`config.mk`:
```
export PLATFORM = ihp-sg13g2
export DESIGN_NAME = bp_be_fe_cmd_gen_flat
export DESIGN_NICKNAME = d
export VERILOG_FILES = /design/src/rtl/bp_be_fe_cmd_gen_if.sv /design/src/rtl/bp_be_fe_cmd_gen.sv /design/src/flat_wrapper.sv
export SDC_FILE = /design/constraint.sdc
export NUM_CORES = 1
export LEC_CHECK = 0
export BUFFER_PORTS_ARGS = -buffer_cell sg13g2_buf_2
export CORE_AREA = 17 17 283 286
export CTS_CLUSTER_SIZE = 8
export DETAILED_ROUTE_END_ITERATION = 16
export DIE_AREA = 0 0 300 303
export GPL_TIMING_DRIVEN = 0
export PLACE_DENSITY = 0.85
export SYNTH_ARGS = -nofsm -noshare
export SYNTH_HDL_FRONTEND = slang
export SYNTH_SLANG_ARGS = --single-unit
```
`constraint.sdc`:
```
create_clock -name clk_i -period 3 [get_ports clk_i]
set_input_delay 0.6 -clock clk_i [delete_from_list [all_inputs] [get_ports clk_i]]
set_output_delay 0.6 -clock clk_i [all_outputs]
set_load 0.01 [all_outputs]
```
`src/rtl/bp_be_fe_cmd_gen_if.sv`:
```
// Backend/front-end command bundle: resolved control flow in, redirect and attaboy commands out.
// master = command generator, slave = the surrounding backend/front-end.
interface bp_be_fe_cmd_gen_if #(
  parameter int vaddr_width_p               = 39,
  parameter int branch_metadata_fwd_width_p = 40
);
  logic                                   resolve_v_i;
  logic                                   resolve_ready_o;
  logic [vaddr_width_p-1:0]               resolve_pc_i;
  logic [vaddr_width_p-1:0]               resolve_npc_pred_i;
  logic [vaddr_width_p-1:0]               resolve_tgt_i;
  logic                                   resolve_br_i;
  logic                                   resolve_jmp_i;
  logic                                   resolve_taken_i;
  logic [branch_metadata_fwd_width_p-1:0] resolve_metadata_i;
  logic                                   flush_done_i;

  logic                                   redirect_v_o;
  logic [vaddr_width_p-1:0]               redirect_pc_o;
  logic                                   redirect_br_v_o;
  logic                                   redirect_br_taken_o;
  logic                                   redirect_br_ntaken_o;
  logic                                   redirect_br_nonbr_o;
  logic [branch_metadata_fwd_width_p-1:0] redirect_br_metadata_fwd_o;

  logic                                   attaboy_v_o;
  logic                                   attaboy_yumi_i;
  logic [vaddr_width_p-1:0]               attaboy_pc_o;
  logic                                   attaboy_taken_o;
  logic                                   attaboy_ntaken_o;
  logic [branch_metadata_fwd_width_p-1:0] attaboy_br_metadata_fwd_o;

  logic [31:0]                            mispredict_cnt_o;

  modport master (
    input  resolve_v_i, resolve_pc_i, resolve_npc_pred_i, resolve_tgt_i,
           resolve_br_i, resolve_jmp_i, resolve_taken_i, resolve_metadata_i,
           flush_done_i, attaboy_yumi_i,
    output resolve_ready_o,
           redirect_v_o, redirect_pc_o, redirect_br_v_o, redirect_br_taken_o,
           redirect_br_ntaken_o, redirect_br_nonbr_o, redirect_br_metadata_fwd_o,
           attaboy_v_o, attaboy_pc_o, attaboy_taken_o, attaboy_ntaken_o,
           attaboy_br_metadata_fwd_o, mispredict_cnt_o
  );

  modport slave (
    output resolve_v_i, resolve_pc_i, resolve_npc_pred_i, resolve_tgt_i,
           resolve_br_i, resolve_jmp_i, resolve_taken_i, resolve_metadata_i,
           flush_done_i, attaboy_yumi_i,
    input  resolve_ready_o,
           redirect_v_o, redirect_pc_o, redirect_br_v_o, redirect_br_taken_o,
           redirect_br_ntaken_o, redirect_br_nonbr_o, redirect_br_metadata_fwd_o,
           attaboy_v_o, attaboy_pc_o, attaboy_taken_o, attaboy_ntaken_o,
           attaboy_br_metadata_fwd_o, mispredict_cnt_o
  );
endinterface

```
`src/rtl/bp_be_fe_cmd_gen.sv`:
```
// Turns resolved branches into FE redirects (1-cycle pulse) or queued attaboys (visible 1 cycle after accept).
// Backpressure: resolve_ready drops while the attaboy queue is full or a redirect/flush is in progress.

module bp_be_fe_cmd_gen_fifo #(
  parameter int width_p = 8,
  parameter int els_p   = 4
) (
  input  logic               clk_i,
  input  logic               reset_n_i,
  input  logic               clr_i,
  input  logic               enq_i,
  input  logic               deq_i,
  input  logic [width_p-1:0] data_i,
  output logic [width_p-1:0] data_o,
  output logic               empty_o,
  output logic               full_o
);
  localparam int ptr_w_lp = $clog2(els_p);

  logic [width_p-1:0] mem_q [els_p];
  logic [ptr_w_lp:0]  wr_ptr_q, rd_ptr_q;
  logic               wr_en, rd_en;

  assign wr_en   = enq_i & ~full_o;
  assign rd_en   = deq_i & ~empty_o;
  // Extra pointer MSB distinguishes full from empty when the index bits match.
  assign empty_o = (wr_ptr_q == rd_ptr_q);
  assign full_o  = (wr_ptr_q[ptr_w_lp] != rd_ptr_q[ptr_w_lp])
                 & (wr_ptr_q[ptr_w_lp-1:0] == rd_ptr_q[ptr_w_lp-1:0]);
  assign data_o  = mem_q[rd_ptr_q[ptr_w_lp-1:0]];

  always_ff @(posedge clk_i) begin
    if (!reset_n_i || clr_i) begin
      wr_ptr_q <= '0;
      rd_ptr_q <= '0;
    end else begin
      if (wr_en) wr_ptr_q <= wr_ptr_q + 1'b1;
      if (rd_en) rd_ptr_q <= rd_ptr_q + 1'b1;
    end
  end

  always_ff @(posedge clk_i) begin
    if (wr_en) mem_q[wr_ptr_q[ptr_w_lp-1:0]] <= data_i;
  end
endmodule

module bp_be_fe_cmd_gen #(
  parameter int vaddr_width_p               = 39,
  parameter int branch_metadata_fwd_width_p = 40,
  parameter int attaboy_els_p               = 4
) (
  input logic                clk_i,
  input logic                reset_n_i,
  bp_be_fe_cmd_gen_if.master io
);
  typedef enum logic [1:0] {RUN, REDIR, FLUSH} state_e;

  typedef struct packed {
    logic [vaddr_width_p-1:0]               pc;
    logic                                   taken;
    logic                                   ntaken;
    logic [branch_metadata_fwd_width_p-1:0] metadata;
  } attaboy_t;

  typedef struct packed {
    logic [vaddr_width_p-1:0]               pc;
    logic                                   br_v;
    logic                                   taken;
    logic                                   ntaken;
    logic                                   nonbr;
    logic [branch_metadata_fwd_width_p-1:0] metadata;
  } redirect_t;

  state_e      state_q;
  redirect_t   redirect_q, redirect_n;
  logic        redirect_v_q;
  logic [31:0] mispredict_cnt_q;
  attaboy_t    atb_in, atb_out;
  logic        fifo_empty, fifo_full;
  logic        is_ctrl, accept, mispredict, redir_go, enq, deq;
  logic        unused_pc;

  // The resolved PC itself is not needed: commands carry the actual next PC.
  assign unused_pc = ^io.resolve_pc_i;

  assign is_ctrl    = io.resolve_br_i | io.resolve_jmp_i;
  assign io.resolve_ready_o = reset_n_i & (state_q == RUN) & ~fifo_full;
  assign accept     = io.resolve_v_i & io.resolve_ready_o;
  assign mispredict = (io.resolve_tgt_i != io.resolve_npc_pred_i);
  assign redir_go   = accept & mispredict;
  assign enq        = accept & ~mispredict & is_ctrl;
  assign io.attaboy_v_o = (state_q == RUN) & ~fifo_empty;
  assign deq        = io.attaboy_v_o & io.attaboy_yumi_i;

  always_comb begin
    redirect_n          = '0;
    redirect_n.pc       = io.resolve_tgt_i;
    redirect_n.br_v     = is_ctrl;
    redirect_n.taken    = is_ctrl & io.resolve_taken_i;
    redirect_n.ntaken   = io.resolve_br_i & ~io.resolve_taken_i;
    redirect_n.nonbr    = ~is_ctrl;
    redirect_n.metadata = io.resolve_metadata_i;

    atb_in          = '0;
    atb_in.pc       = io.resolve_tgt_i;
    atb_in.taken    = is_ctrl & io.resolve_taken_i;
    atb_in.ntaken   = io.resolve_br_i & ~io.resolve_taken_i;
    atb_in.metadata = io.resolve_metadata_i;
  end

  // A redirect squashes every queued attaboy, including one being consumed this cycle.
  bp_be_fe_cmd_gen_fifo #(
    .width_p ($bits(attaboy_t)),
    .els_p   (attaboy_els_p)
  ) attaboy_fifo (
    .clk_i     (clk_i),
    .reset_n_i (reset_n_i),
    .clr_i     (redir_go),
    .enq_i     (enq),
    .deq_i     (deq),
    .data_i    (atb_in),
    .data_o    (atb_out),
    .empty_o   (fifo_empty),
    .full_o    (fifo_full)
  );

  always_ff @(posedge clk_i) begin
    if (!reset_n_i) begin
      state_q          <= RUN;
      redirect_v_q     <= 1'b0;
      redirect_q       <= '0;
      mispredict_cnt_q <= '0;
    end else begin
      redirect_v_q <= redir_go;
      redirect_q   <= redir_go ? redirect_n : '0;
      case (state_q)
        RUN: begin
          if (redir_go) begin
            state_q <= REDIR;
            if (mispredict_cnt_q != '1) mispredict_cnt_q <= mispredict_cnt_q + 32'd1;
          end
        end
        REDIR:   state_q <= FLUSH;
        FLUSH:   if (io.flush_done_i) state_q <= RUN;
        default: state_q <= RUN;
      endcase
    end
  end

  assign io.redirect_v_o               = redirect_v_q;
  assign io.redirect_pc_o              = redirect_q.pc;
  assign io.redirect_br_v_o            = redirect_q.br_v;
  assign io.redirect_br_taken_o        = redirect_q.taken;
  assign io.redirect_br_ntaken_o       = redirect_q.ntaken;
  assign io.redirect_br_nonbr_o        = redirect_q.nonbr;
  assign io.redirect_br_metadata_fwd_o = redirect_q.metadata;

  assign io.attaboy_pc_o              = atb_out.pc;
  assign io.attaboy_taken_o           = atb_out.taken;
  assign io.attaboy_ntaken_o          = atb_out.ntaken;
  assign io.attaboy_br_metadata_fwd_o = atb_out.metadata;

  assign io.mispredict_cnt_o = mispredict_cnt_q;
endmodule

```
`src/flat_wrapper.sv`:
```
// flat-port wrapper written by rule: the top's interface ports become plain ports
module bp_be_fe_cmd_gen_flat 
#(
  parameter int vaddr_width_p               = 39,
  parameter int branch_metadata_fwd_width_p = 40,
  parameter int attaboy_els_p               = 4
)
  (clk_i, reset_n_i, io_resolve_v_i, io_resolve_pc_i, io_resolve_npc_pred_i, io_resolve_tgt_i, io_resolve_br_i, io_resolve_jmp_i, io_resolve_taken_i, io_resolve_metadata_i, io_flush_done_i, io_attaboy_yumi_i, io_resolve_ready_o, io_redirect_v_o, io_redirect_pc_o, io_redirect_br_v_o, io_redirect_br_taken_o, io_redirect_br_ntaken_o, io_redirect_br_nonbr_o, io_redirect_br_metadata_fwd_o, io_attaboy_v_o, io_attaboy_pc_o, io_attaboy_taken_o, io_attaboy_ntaken_o, io_attaboy_br_metadata_fwd_o, io_mispredict_cnt_o);
  bp_be_fe_cmd_gen_if #(.vaddr_width_p(vaddr_width_p), .branch_metadata_fwd_width_p(branch_metadata_fwd_width_p)) io_i ();
  input logic clk_i;
  input logic reset_n_i;
  input wire logic [$bits(io_i.resolve_v_i)-1:0] io_resolve_v_i;
  input wire logic [$bits(io_i.resolve_pc_i)-1:0] io_resolve_pc_i;
  input wire logic [$bits(io_i.resolve_npc_pred_i)-1:0] io_resolve_npc_pred_i;
  input wire logic [$bits(io_i.resolve_tgt_i)-1:0] io_resolve_tgt_i;
  input wire logic [$bits(io_i.resolve_br_i)-1:0] io_resolve_br_i;
  input wire logic [$bits(io_i.resolve_jmp_i)-1:0] io_resolve_jmp_i;
  input wire logic [$bits(io_i.resolve_taken_i)-1:0] io_resolve_taken_i;
  input wire logic [$bits(io_i.resolve_metadata_i)-1:0] io_resolve_metadata_i;
  input wire logic [$bits(io_i.flush_done_i)-1:0] io_flush_done_i;
  input wire logic [$bits(io_i.attaboy_yumi_i)-1:0] io_attaboy_yumi_i;
  output wire logic [$bits(io_i.resolve_ready_o)-1:0] io_resolve_ready_o;
  output wire logic [$bits(io_i.redirect_v_o)-1:0] io_redirect_v_o;
  output wire logic [$bits(io_i.redirect_pc_o)-1:0] io_redirect_pc_o;
  output wire logic [$bits(io_i.redirect_br_v_o)-1:0] io_redirect_br_v_o;
  output wire logic [$bits(io_i.redirect_br_taken_o)-1:0] io_redirect_br_taken_o;
  output wire logic [$bits(io_i.redirect_br_ntaken_o)-1:0] io_redirect_br_ntaken_o;
  output wire logic [$bits(io_i.redirect_br_nonbr_o)-1:0] io_redirect_br_nonbr_o;
  output wire logic [$bits(io_i.redirect_br_metadata_fwd_o)-1:0] io_redirect_br_metadata_fwd_o;
  output wire logic [$bits(io_i.attaboy_v_o)-1:0] io_attaboy_v_o;
  output wire logic [$bits(io_i.attaboy_pc_o)-1:0] io_attaboy_pc_o;
  output wire logic [$bits(io_i.attaboy_taken_o)-1:0] io_attaboy_taken_o;
  output wire logic [$bits(io_i.attaboy_ntaken_o)-1:0] io_attaboy_ntaken_o;
  output wire logic [$bits(io_i.attaboy_br_metadata_fwd_o)-1:0] io_attaboy_br_metadata_fwd_o;
  output wire logic [$bits(io_i.mispredict_cnt_o)-1:0] io_mispredict_cnt_o;
  assign io_i.resolve_v_i = io_resolve_v_i;
  assign io_i.resolve_pc_i = io_resolve_pc_i;
  assign io_i.resolve_npc_pred_i = io_resolve_npc_pred_i;
  assign io_i.resolve_tgt_i = io_resolve_tgt_i;
  assign io_i.resolve_br_i = io_resolve_br_i;
  assign io_i.resolve_jmp_i = io_resolve_jmp_i;
  assign io_i.resolve_taken_i = io_resolve_taken_i;
  assign io_i.resolve_metadata_i = io_resolve_metadata_i;
  assign io_i.flush_done_i = io_flush_done_i;
  assign io_i.attaboy_yumi_i = io_attaboy_yumi_i;
  assign io_resolve_ready_o = io_i.resolve_ready_o;
  assign io_redirect_v_o = io_i.redirect_v_o;
  assign io_redirect_pc_o = io_i.redirect_pc_o;
  assign io_redirect_br_v_o = io_i.redirect_br_v_o;
  assign io_redirect_br_taken_o = io_i.redirect_br_taken_o;
  assign io_redirect_br_ntaken_o = io_i.redirect_br_ntaken_o;
  assign io_redirect_br_nonbr_o = io_i.redirect_br_nonbr_o;
  assign io_redirect_br_metadata_fwd_o = io_i.redirect_br_metadata_fwd_o;
  assign io_attaboy_v_o = io_i.attaboy_v_o;
  assign io_attaboy_pc_o = io_i.attaboy_pc_o;
  assign io_attaboy_taken_o = io_i.attaboy_taken_o;
  assign io_attaboy_ntaken_o = io_i.attaboy_ntaken_o;
  assign io_attaboy_br_metadata_fwd_o = io_i.attaboy_br_metadata_fwd_o;
  assign io_mispredict_cnt_o = io_i.mispredict_cnt_o;
  bp_be_fe_cmd_gen #(.vaddr_width_p(vaddr_width_p), .branch_metadata_fwd_width_p(branch_metadata_fwd_width_p), .attaboy_els_p(attaboy_els_p)) u_core (.clk_i(clk_i), .reset_n_i(reset_n_i), .io(io_i));
endmodule
```
# Word level (Yosys, flattened, before mapping)
# Memories as Yosys holds them, arrays and structs flattened. A register that Yosys moved wholly into a read port is not among the register bits.
# Cells that the tools add are included.
dict set report classes {
  add_sub_neg 3
  n_reduce_logical 6
  n_mux 7
  n_bitwise 19
  eq_ne 9
}
# operator count
set op_table {}
lappend op_table {{inequality test 39 bit} 1}
lappend op_table {{adder 32 x 1 -> 32 bit (second input constant)} 1}
lappend op_table {{inequality test 32 bit (second input constant)} 1}
lappend op_table {{bitwise AND 1 bit} 13}
lappend op_table {{2-to-1 mux 2 bit} 4}
lappend op_table {{adder 3 x 1 -> 3 bit (second input constant)} 2}
lappend op_table {{case mux 2 bit (3 select lines)} 1}
lappend op_table {{NOT 1 bit} 5}
lappend op_table {{inequality test 2 bit (second input constant)} 2}
lappend op_table {{AND reduction 2 bit} 2}
lappend op_table {{equality test 3 bit} 1}
lappend op_table {{AND reduction 3 bit} 1}
lappend op_table {{equality test 2 x 1 -> 1 bit (second input constant)} 1}
lappend op_table {{equality test 2 bit} 1}
lappend op_table {{equality test 2 bit (second input constant)} 1}
lappend op_table {{zero test 2 bit} 1}
lappend op_table {{2-to-1 mux 1 bit} 2}
lappend op_table {{zero test 1 bit} 1}
lappend op_table {{logical OR 1 bit} 1}
lappend op_table {{inequality test 1 bit} 1}
lappend op_table {{OR 1 bit} 1}
dict set report totals {
  n_memories 1
  ram_bits 324
  wordCells 56
  inputBits 165
  regBits 124
}
# memory depth word_bits rd rd_ports_with_merged_regs wr line
set memory_table {}
lappend memory_table {u_core.attaboy_fifo.mem_q 4 81 1 1 1 bp_be_fe_cmd_gen.sv:20} ;# logic [width_p-1:0] mem_q [els_p];

# Logic depth before layout (Yosys ltp)
# Gate-level depths: netlist of the first run.
dict set report logic_depth {
  word_depth 10
  mapped_depth 11
}

# Hierarchy
# Synthesis of the first run repeated with hierarchy kept, for this count alone.
dict set report hier_totals {
  cells_unflattened 1317
  hier_area_um2 36946.6
}
# module area_each_um2 instances seq_area_each_um2 cells_per_inst
set by_module_without_submodules {}
lappend by_module_without_submodules {bp_be_fe_cmd_gen_fifo 27060.0 1 16264.3 830}
lappend by_module_without_submodules {bp_be_fe_cmd_gen 9886.7 1 5780.7 487}

# Worst setup path before layout of the first run
# Ideal clock, no wire load.
dict set report synth_timing {
  path_type {input -> register}
  from {input io_resolve_tgt_i[13]}
  to {memory u_core.attaboy_fifo.mem_q[0][42] (netlist bit)}
  t_arrival_ns 1.912
  cell_stages 10
  setup_slack_ns 0.966
  setup_time_ns 0.122
  path_cell_list {buf_8 -> xor2_1 -> nor4_1 -> nand4_1 -> nor4_2 -> nand2_2 -> nor3_2 -> buf_8 -> buf_16 -> mux2_1}
}
dict set report synth_between {
  elab_chain_len 7
}
# element line
set synth_rtl {}
lappend synth_rtl {{start, declared} flat_wrapper.sv:15} ;# input wire logic [$bits(io_i.resolve_tgt_i)-1:0] io_resolve_tgt_i;
lappend synth_rtl {{inequality test 39 bit} bp_be_fe_cmd_gen.sv:89} ;# assign mispredict = (io.resolve_tgt_i != io.resolve_npc_pred_i);
lappend synth_rtl {{NOT 1 bit} bp_be_fe_cmd_gen.sv:91} ;# assign enq = accept & ~mispredict & is_ctrl;
lappend synth_rtl {{bitwise AND 1 bit (2 in a row)} bp_be_fe_cmd_gen.sv:91}
lappend synth_rtl {{bitwise AND 1 bit} bp_be_fe_cmd_gen.sv:24} ;# assign wr_en = enq_i & ~full_o;
lappend synth_rtl {{2-to-1 mux 1 bit} bp_be_fe_cmd_gen.sv:43} ;# if (wr_en) mem_q[wr_ptr_q[ptr_w_lp-1:0]] <= data_i;
lappend synth_rtl {{2-to-1 mux 1 bit (implied by the code)} bp_be_fe_cmd_gen.sv:43}
lappend synth_rtl {{end, declared} bp_be_fe_cmd_gen.sv:20}
# Every way passes these cells.

# Worst setup path after layout of the first run
dict set report layout_timing {
  from {input io_resolve_tgt_i[38]}
  to {register u_core.redirect_q (netlist bit u_core.io.redirect_pc_o[4])}
}
dict set report layout_between {
  elab_chain_len 3
}
# element line
set layout_rtl {}
lappend layout_rtl {{inequality test 39 bit} bp_be_fe_cmd_gen.sv:89}
lappend layout_rtl {{bitwise AND 1 bit} bp_be_fe_cmd_gen.sv:90} ;# assign redir_go = accept & mispredict;
lappend layout_rtl {{AND reduction 2 bit (no line)} -}
lappend layout_rtl {{end signal, assigned} bp_be_fe_cmd_gen.sv:135} ;# redirect_q <= redir_go ? redirect_n : '0;
lappend layout_rtl {{end, declared} bp_be_fe_cmd_gen.sv:75} ;# redirect_t redirect_q, redirect_n;
# Every way passes these cells.
# A chain may end at the register's enable or synchronous reset.

==> results.tsv, run 1 <==
metric	value	unit
synthesized area per cell	27.5	um2
worst reg2reg endpoint	u_core.attaboy_fifo.mem_q[3][63]$_DFFE_PP_	
Clock Power Share	0.404	
routability cong.	0.551	
root buffer cell	buf_8	
Seq cells post-synth	450	
max-cap viol count	0	
vias in the first global route	13700	
Post-Synthesis Cells	1327	
Max Clk Rate	0.355	GHz
DR iter-0 viols	576	
Flop pwr share	0.571	
Switching Share	0.146	
Top Ports	364	
post-layout util	0.664	
synth warn	1	
total CTS buffers	74	
Final Setup Violations	0	
Pwr Density	308	mW/mm2
NetSw	0.00210	W
Netlist cell types	33	
Starting Density	0.520	
global-route wire length before repair	110	mm
CTS Hold Bufs	0	
Max FO, Critical Path	8	
# fillers	3015	
Die Y	303	um
kind of critical path	input pin to flip-flop	
TAP cells	0	
Slew Viols, Final	0	
sequential fraction of the synthesis area	0.604	
slew of the pin with the lowest slew margin	0.474	ns
worst path arrival time	3.10	ns
drt pass-1 iters	5	
maximum VDD drop	5.45	mV
synthesized area	0.0365	mm2
final WL	74.3	mm
reg2reg setup slack	0.61	ns
initial antenna violation count	0	
Top FF cell, synth	dfrbpq_1	
share of cells above drive strength 1	0.204	
clock sinks	450	
reg2reg path depth	12	
area of the core	0.0702	mm2
Hold EP	u_core.attaboy_fifo.mem_q[3][41]$_DFFE_PP_	
fin cells	2217	
CTS tree	done	
final setup TNS	0	ns
largest net degree at the start of global routing	17	
gr usage total	0.105	
post-layout min period	2.82	ns
IO Port Bufs	284	
Site Rows	70	
clock-pin slew on the worst setup and hold paths	0.02	ns
vias	12500	
P&R area growth vs syn	27.7	%
vias per inst	5.63	
outcome	complete, but fails checks	
Final Skew	0.0103	ns
failing checks	fanout limit	
Final ANT Viol Nets	0	
Power Total	0.0144	W
worst hold path stage count	2	
dpl cells	2132	
# diodes	0	
WP data required	3.28	ns
Comb power frac	0.024	
fin worst setup slack	0.184	ns
Worst Hold Class	flip-flop to flip-flop	
grt ovf	0	
detailed placer's ending HPWL	57.0	mm
max_slew headroom	0.811	
P_leak	1850	nW
DRC viols	0	
final cycle utilization of the critical path	0.939	
Max Buffers Root-to-Sink	3	
routed length per placed instance	33.5	um
die width	300	um
pre-CTS WS	-0.988	ns
pins over their fanout limit	1	
CTS H-tree lvls	4	
worst hold start	u_core.attaboy_fifo.mem_q[3][41]$_DFFE_PP_	
RSZ-0062 raised after global routing	no	
Int Pwr	0.0123	W
Crit. End Element	flip-flop	
Nets	2376	
Final Hold Fails	0	
Worst-Skew Late Latency	0.40	ns
worst flop-to-flop path startpoint	u_core.attaboy_fifo.wr_ptr_q[0]$_SDFFE_PP0P_	
crit start category	input pin	
die area	0.0909	mm2
==> timing repair <==
action	4_1_cts	5_1_grt
hold endpoints to repair	0	0
pin swaps	0	2
setup buffers	0	3
resized for setup	7	0
endpoints found under the setup margin	238	28
==> layout make-up <==
class | instances | area [um2] | area share
Multi-Input combinational cell | 732 | 12400 | 0.266
Clock buffer | 82 | 3700 | 0.0793
Tie cell | 450 | 3270 | 0.0701
Sequential cell | 450 | 22000 | 0.473
Timing Repair Buffer | 359 | 3150 | 0.0675
Buffer | 123 | 1960 | 0.0420
Inverter | 21 | 116 | 0.00249
==> synthesized netlist by cell type (all sizes together), types with 2 or more instances <==
| library cell | n | share of area |
|---|---|---|
| a221oi | 2 | 0.00080 |
| and3 | 5 | 0.0017 |
| buf | 123 | 0.054 |
| nand2b | 2 | 0.00050 |
| o21ai | 16 | 0.0040 |
| xnor2 | 11 | 0.0044 |
| nand2 | 20 | 0.0042 |
| inv | 21 | 0.0032 |
| nand3 | 16 | 0.0040 |
| dfrbpq | 450 | 0.60 |
| nand4 | 14 | 0.0042 |
| or2 | 3 | 0.00075 |
| nor4 | 13 | 0.0042 |
| and2 | 95 | 0.024 |
| nor2 | 34 | 0.0068 |
| mux2 | 332 | 0.17 |
| and4 | 3 | 0.0012 |
| nor3 | 14 | 0.0039 |
| mux4 | 81 | 0.085 |
| xor2 | 41 | 0.016 |
| a21oi | 16 | 0.0040 |
| or3 | 10 | 0.0035 |
| or4 | 3 | 0.0012 |
==> per-layer routing <==
layer   routed length, um  global-route usage  vias to the layer above
Metal5                 21                   0                        -
Metal4               1110             0.00148                        4
Metal3              32100               0.165                      168
Metal2              41100               0.263                     5824
Metal1                  -                   -                     6480
==> through the flow <==
step / instance area (um2) / hold WS, ns
detailed placement: 42900 / 0.282
global route: 46600 / 0.309
global placement: 42300 / 0.277
floorplan: 39800 / 0.262
finish: 46600 / 0.287
CTS: 46600 / 0.291
==> how the worst max path moves through the flow <==
stage	endpoint	cells after the start	startpoint
2_1_floorplan	u_core.attaboy_fifo.mem_q[0][42]$_DFFE_PP_	10	io_resolve_tgt_i[13]
3_3_place_gp	u_core.io.redirect_pc_o[4]$_SDFF_PN0_	11	io_resolve_tgt_i[0]
3_5_place_dp	u_core.attaboy_fifo.mem_q[2][73]$_DFFE_PP_	12	io_resolve_tgt_i[0]
4_1_cts	u_core.attaboy_fifo.mem_q[3][62]$_DFFE_PP_	12	io_resolve_tgt_i[38]
5_1_grt	u_core.io.redirect_pc_o[4]$_SDFF_PN0_	14	io_resolve_tgt_i[38]
6_report	u_core.io.redirect_pc_o[4]$_SDFF_PN0_	14	io_resolve_tgt_i[38]
==> layout by cell type (no fill, tap or decap), types with 18 or more instances in the layout <==
cell type / netlist / layout
dfrbpq_1: 450 / 450
tiehi: 1 / 450
mux2_1: 332 / 332
buf_2: 16 / 302
buf_1: 50 / 120
buf_16: 16 / 97
and2_1: 95 / 95
mux4_1: 81 / 81
xor2_1: 41 / 41
nor2_1: 34 / 34
buf_4: 27 / 30
inv_1: 20 / 20
nand2_1: 18 / 18
==> cells by family after synthesis <==
family	after synthesis	share of synthesized area
AOI/OAI and AO/OA	34	0.00875
xor gates and xnor gates	52	0.0207
buffers and inverters	144	0.0568
other	1	0.000199
muxes	413	0.250
DFF	450	0.604
and+or+nand+nor	233	0.0600
==> sequential cells by signal, indices dropped and copies added (netlist names), named ones only <==
signal	cells
u_core.io.mispredict_cnt_o	32
u_core.attaboy_fifo.mem_q	324
u_core.io.redirect_v_o	1
u_core.io.redirect_br_metadata_fwd_o	40
u_core.state_q	2
u_core.io.redirect_br_nonbr_o	1
u_core.attaboy_fifo.wr_ptr_q	3
u_core.attaboy_fifo.rd_ptr_q	3
u_core.io.redirect_br_ntaken_o	1
u_core.io.redirect_pc_o	39
u_core.io.redirect_br_taken_o	1
u_core.io.redirect_br_v_o	1
==> power groups by stage <==
stage               clock network, W  registers [W]  logic, W
CTS                          0.00582        0.00820  0.000341
global placement                   0        0.00826  0.000323
floorplan                          0        0.00827  0.000166
detailed placement                 0        0.00826  0.000338
global route                 0.00605        0.00820  0.000391
finish                       0.00580        0.00820  0.000351
==> worst max-delay path, cell delays in order <==
cell and delay (ns):
buf_4 0.10, xor2_1 0.23, nor4_1 0.30, nand4_1 0.23, or4_1 0.33, buf_2 0.12
buf_1 0.15, nand2_2 0.13, inv_2 0.10, buf_4 0.12, buf_2 0.21, buf_4 0.15
buf_1 0.18, and2_1 0.15
Note: power is estimated with default switching activity, not from simulation.
==> run 2, diff against run 1 <==
--- a/config.mk
+++ b/config.mk
@@ -6,12 +6,12 @@
 export NUM_CORES = 1
 export LEC_CHECK = 0
 export BUFFER_PORTS_ARGS = -buffer_cell sg13g2_buf_2
-export CORE_AREA = 17 17 283 286
+export CORE_AREA = 17 17 286 289
 export CTS_CLUSTER_SIZE = 8
 export DETAILED_ROUTE_END_ITERATION = 16
-export DIE_AREA = 0 0 300 303
+export DIE_AREA = 0 0 303 306
 export GPL_TIMING_DRIVEN = 0
-export PLACE_DENSITY = 0.85
+export PLACE_DENSITY = 0.84
 export SYNTH_ARGS = -nofsm -noshare
 export SYNTH_HDL_FRONTEND = slang
 export SYNTH_SLANG_ARGS = --single-unit
==> run 2 against run 1 <==
The run still ends with fanout limit unresolved. Via count down 0.14%. Cell count barely moved. First-iteration DRC count down 7.6%.
==> results.tsv, run 2 (synthesized netlist as in run 1, its figures left out) <==
metric	value	unit
vias	12500	
die width	303	um
root buffer cell	buf_8	
max_slew headroom	0.807	
WP data required	2.40	ns
Final Hold Fails	0	
P_leak	1970	nW
fin worst setup slack	0.207	ns
post-route cell area	0.0466	mm2
worst path arrival time	2.19	ns
Max FO, Critical Path	8	
area of the core	0.0720	mm2
final cycle utilization of the critical path	0.931	
Max Clk Rate	0.358	GHz
maximum VDD drop	7.05	mV
largest net degree at the start of global routing	17	
drt pass-1 iters	4	
die area	0.0927	mm2
GRT busiest layer	Metal2	
Switching Share	0.148	
total CTS buffers	74	
Critical Path Sink	io_attaboy_br_metadata_fwd_o[10]	
Site Rows	71	
IO Port Bufs	284	
initial antenna violation count	0	
Crit. End Element	output pin	
post-layout min period	2.79	ns
routability cong.	0.554	
Worst Hold Class	flip-flop to flip-flop	
DR iter-0 viols	532	
Clock Power Share	0.405	
P&R area growth vs syn	27.7	%
reg2reg setup slack	0.70	ns
Final ANT Viol Nets	0	
Pwr Density	308	mW/mm2
global routing usage on Metal3	0.164	
Flop pwr share	0.570	
vias per inst	5.62	
dpl cell area	0.0429	mm2
Top Ports	364	
outcome	complete, but fails checks	
final WL	75.2	mm
WHS	0.290	ns
reg2reg path depth	12	
clock-pin slew on the worst setup and hold paths	0.03	ns
CTS H-tree lvls	4	
routed length per placed instance	33.9	um
gr usage total	0.105	
Final Skew	0.00878	ns
routing usage on Metal2	0.265	
RSZ-0062 raised after global routing	no	
DRC viols	0	
max FFs per register	324	
CTS Hold Bufs	0	
Final Setup Violations	0	
Metal4 Use GR	0.000969	
NetSw	0.00212	W
detailed placer's ending HPWL	57.7	mm
TAP cells	0	
Int Pwr	0.0123	W
pre-CTS WS	-1.19	ns
worst reg2reg endpoint	u_core.attaboy_fifo.mem_q[0][49]$_DFFE_PP_	
Die Y	306	um
crit start category	flip-flop	
grt ovf	0	
share of cells above drive strength 1	0.204	
max-cap viol count	0	
worst flop-to-flop path startpoint	u_core.attaboy_fifo.wr_ptr_q[0]$_SDFFE_PP0P_	
CTS tree	done	
Worst-Skew Late Latency	0.41	ns
most frequent cells in the layout	dfrbpq_1 (450), tiehi (450), mux2_1 (332), buf_2 (303), buf_1 (119)	
# diodes	0	
pins over their fanout limit	1	
Slew Viols, Final	0	
Comb power frac	0.024	
failing checks	fanout limit	
Nets	2375	
global-route wire length before repair	111	mm
vias in the first global route	13800	
Starting Density	0.507	
Max Buffers Root-to-Sink	3	
clock sinks	450	
slew of the pin with the lowest slew margin	0.484	ns
kind of critical path	flip-flop to output pin	
-- run 2: changes by cell type in the layout (fill, tap and decap cells not counted), sizes merged --
cell	change
buf	-1
-- run 2: cell type report --
class	count	area (um2)
Buffer	123	1960
Clock buffer	82	3700
Fill cell	3111	25400
Inverter	21	116
Multi-Input combinational cell	732	12400
Sequential cell	450	22000
Tie cell	450	3270
Timing Repair Buffer	358	3130
-- run 2: metrics by stage --
stage | TNS [ns] | utilization | total power, W | std cells
5_1_grt | 0 | 0.647 | 0.0147 | 2216
2_1_floorplan | 0 | - | 0.00844 | 1776
6_report | 0 | 0.647 | 0.0144 | 2216
3_5_place_dp | -305.10 | 0.595 | 0.00860 | 2132
3_3_place_gp | -32.58 | 0.588 | 0.00858 | 2060
4_1_cts | 0 | 0.647 | 0.0144 | 2214
-- run 2: layer usage --
layer,wire length [um],up-vias
Metal5,0,-
Metal1,-,6488
Metal4,906,0
Metal2,41800,5819
Metal3,32500,152
-- run 2: timing repair --
action | in CTS | in global routing
pin swaps | 1 | 3
gates resized for setup | 7 | 1
setup buffers | 0 | 2
setup endpoints to repair | 324 | 240
-- run 2: how the worst min path moves through the flow --
| stage | slack (ns) | endpoint | from | depth (start not counted) |
|---|---|---|---|---|
| finish | 0.29 | u_core.attaboy_fifo.mem_q[3][40]$_DFFE_PP_ | u_core.attaboy_fifo.mem_q[3][40]$_DFFE_PP_ | 2 |
| global route | 0.30 | u_core.io.redirect_pc_o[15]$_SDFF_PN0_ | io_resolve_tgt_i[15] | 2 |
| CTS | 0.29 | u_core.attaboy_fifo.mem_q[3][40]$_DFFE_PP_ | u_core.attaboy_fifo.mem_q[3][40]$_DFFE_PP_ | 2 |
| detailed placement | 0.29 | u_core.attaboy_fifo.mem_q[3][40]$_DFFE_PP_ | u_core.attaboy_fifo.mem_q[3][40]$_DFFE_PP_ | 2 |
| global placement | 0.28 | u_core.attaboy_fifo.mem_q[3][41]$_DFFE_PP_ | u_core.attaboy_fifo.mem_q[3][41]$_DFFE_PP_ | 2 |
| floorplan | 0.26 | u_core.attaboy_fifo.mem_q[3][40]$_DFFE_PP_ | u_core.attaboy_fifo.mem_q[3][40]$_DFFE_PP_ | 2 |
-- run 2: worst max-delay path: stages (launching register included) --
cell      delay (ns)
dfrbpq_1        0.17
buf_1           0.12
buf_1           0.35
buf_1           0.23
buf_1           0.42
mux4_1          0.38
buf_2           0.11
-- run 2: power by group through the flow --
stage | Combinational, W | Clock, W | Sequential (W)
floorplan | 0.000166 | 0 | 0.00827
global placement | 0.000321 | 0 | 0.00826
detailed placement | 0.000337 | 0 | 0.00826
CTS | 0.000339 | 0.00585 | 0.00820
global route | 0.000390 | 0.00607 | 0.00820
finish | 0.000349 | 0.00583 | 0.00820
==> run 3, diff against run 2 <==
--- a/config.mk
+++ b/config.mk
@@ -6,10 +6,10 @@
 export NUM_CORES = 1
 export LEC_CHECK = 0
 export BUFFER_PORTS_ARGS = -buffer_cell sg13g2_buf_2
-export CORE_AREA = 17 17 286 289
+export CORE_AREA = 17 17 300 275
 export CTS_CLUSTER_SIZE = 8
 export DETAILED_ROUTE_END_ITERATION = 16
-export DIE_AREA = 0 0 303 306
+export DIE_AREA = 0 0 317 292
 export GPL_TIMING_DRIVEN = 0
 export PLACE_DENSITY = 0.84
 export SYNTH_ARGS = -nofsm -noshare
==> run 3 against run 2 <==
The run still ends with fanout limit unresolved. Final area barely moved. Flip-flop and latch count did not move. Largest power group unchanged. Clock-buffer cell count did not move. Critical path depth rose by 6. Worst setup slack improved by 0.062 ns. Wire length fell by 1.4%. First-iteration DRC count rose by 20%. Critical path type is now input pin to flip-flop. Maximum frequency rose by 2.3%.
==> results.tsv, run 3 (synthesized netlist as in run 1, its figures left out) <==
metric	value	unit
Crit. End Element	flip-flop	
NetSw	0.00209	W
final setup TNS	0	ns
CTS tree	done	
outcome	complete, but fails checks	
Cell Chain, Critical Path	buf_8 > xor2_1 > nor4_2 > nand4_1 > nor4_2 > nand2_2 > nor3_2 > buf_8 > buf_4 > buf_16 > buf_1 > mux2_1	
maximum VDD drop	8.78	mV
CTS H-tree lvls	4	
failing checks	fanout limit	
Max FO, Critical Path	8	
CTS Hold Bufs	0	
vias per inst	5.57	
final cycle utilization of the critical path	0.910	
CP peak stage delay	0.36	ns
# diodes	0	
total CTS buffers	74	
RSZ-0062 raised after global routing	no	
Max Clk Rate	0.366	GHz
routability cong.	0.552	
Comb power frac	0.024	
Pwr Density	308	mW/mm2
pre-CTS WS	-0.962	ns
Max Buffers Root-to-Sink	3	
detailed placer's ending HPWL	57.2	mm
max_slew headroom	0.809	
P&R area growth vs syn	27.8	%
Clock Power Share	0.405	
share of cells above drive strength 1	0.204	
largest net degree at the start of global routing	17	
max-cap viol count	0	
max FFs per register	324	
Site Rows	67	
Slew Viols, Final	0	
Flop pwr share	0.571	
Final ANT Viol Nets	0	
worst hold start	u_core.attaboy_fifo.mem_q[3][40]$_DFFE_PP_	
P_leak	1940	nW
global-route wire length before repair	109	mm
post-layout min period	2.73	ns
IO Port Bufs	284	
area of the core	0.0716	mm2
clock-pin slew on the worst setup and hold paths	0.02	ns
DR iter-0 viols	636	
grt ovf	0	
Int Pwr	0.0123	W
post-layout util	0.651	
routed length on Metal3	31.7	mm
WHS	0.287	ns
Final Hold Fails	0	
worst hold path stage count	2	
slew of the pin with the lowest slew margin	0.478	ns
Metal2 WL	41.4	mm
# fillers	3097	
die area	0.0926	mm2
CP max stage cell	nor4_2	
DRC viols	0	
TAP cells	0	
root buffer cell	buf_16	
pins over their fanout limit	1	
crit path from	io_resolve_tgt_i[1]	
vias	12300	
worst path arrival time	2.92	ns
routed length per placed instance	33.5	um
Worst Hold Class	flip-flop to flip-flop	
drt pass-1 iters	5	
final WL	74.1	mm
WP data required	3.18	ns
Worst-Skew Late Latency	0.32	ns
clock sinks	450	
vias in the first global route	13600	
reg2reg path depth	12	
worst flop-to-flop path startpoint	u_core.attaboy_fifo.wr_ptr_q[0]$_SDFFE_PP0P_	
most frequent cells in the layout	dfrbpq_1 (450), tiehi (450), mux2_1 (332), buf_2 (302), buf_1 (118)	
Top Ports	364	
Die Y	292	um
die width	317	um
kind of critical path	input pin to flip-flop	
Final Skew	0.0196	ns
initial antenna violation count	0	
Nets	2374	
Detail Route Metal4 WL	1.03	mm
fin worst setup slack	0.269	ns
Starting Density	0.510	
gr usage total	0.103	
crit start category	input pin	
Switching Share	0.146	
Final Setup Violations	0	
[run 3: cell types whose count changed in the layout (fill, tap and decap cells not counted), sizes merged]
cell / before / now
buf: 563 / 562
[run 3: timing repair]
item	4_1_cts	5_1_grt
endpoints found under the setup margin	295	106
cloned	0	0
setup buffers	0	1
pin swaps	0	2
gates resized for setup	6	2
[run 3: path summary, 6_finish.rpt]
| check | to | slack (ns) |
|---|---|---|
| setup / recovery | u_core.attaboy_fifo.mem_q[2][66]$_DFFE_PP_ | 0.27 |
| hold / removal | u_core.attaboy_fifo.mem_q[3][40]$_DFFE_PP_ | 0.29 |
| setup reg to reg | u_core.attaboy_fifo.mem_q[2][66]$_DFFE_PP_ | 0.68 |
| hold reg to reg | u_core.attaboy_fifo.mem_q[3][40]$_DFFE_PP_ | 0.29 |
[run 3: layout make-up]
| type | instances | area, um2 | area share |
|---|---|---|---|
| tie cells | 450 | 3270 | 0.0700 |
| flip-flops and latches | 450 | 22000 | 0.473 |
| clock buffers | 82 | 3720 | 0.0798 |
| plain buffers | 123 | 1960 | 0.0419 |
| repair buffers | 357 | 3130 | 0.0672 |
| multi-input cells | 732 | 12400 | 0.266 |
| inverters | 21 | 116 | 0.00249 |
[run 3: metrics by stage]
step	instances	power (W)	cell area [um2]
6_report	2215	0.0144	46600
5_1_grt	2215	0.0147	46600
4_1_cts	2214	0.0144	46600
3_5_place_dp	2132	0.00860	42900
3_3_place_gp	2060	0.00858	42300
2_1_floorplan	1776	0.00844	39800
[run 3: power groups by stage]
| stage | clock network (W) | logic, W | registers (W) |
|---|---|---|---|
| 6_report | 0.00582 | 0.000348 | 0.00820 |
| 5_1_grt | 0.00607 | 0.000390 | 0.00820 |
| 3_3_place_gp | 0 | 0.000321 | 0.00826 |
| 2_1_floorplan | 0 | 0.000166 | 0.00827 |
| 3_5_place_dp | 0 | 0.000337 | 0.00826 |
| 4_1_cts | 0.00586 | 0.000339 | 0.00820 |
[run 3: metal layers]
layer   GRT usage  part of all wire  vias up
Metal5          0                 0        -
Metal4   0.000139             0.014        0
Metal3      0.161              0.43      162
Metal2      0.263              0.56     5690
Metal1          -                 -     6494
[run 3: worst max-delay path: cells and delay by family]
kind | cells | cell delay, ns
buffers and inverters | 5 | 0.78
AND/OR/NAND/NOR | 5 | 1.11
XOR/XNOR | 1 | 0.17
multiplexers | 1 | 0.24
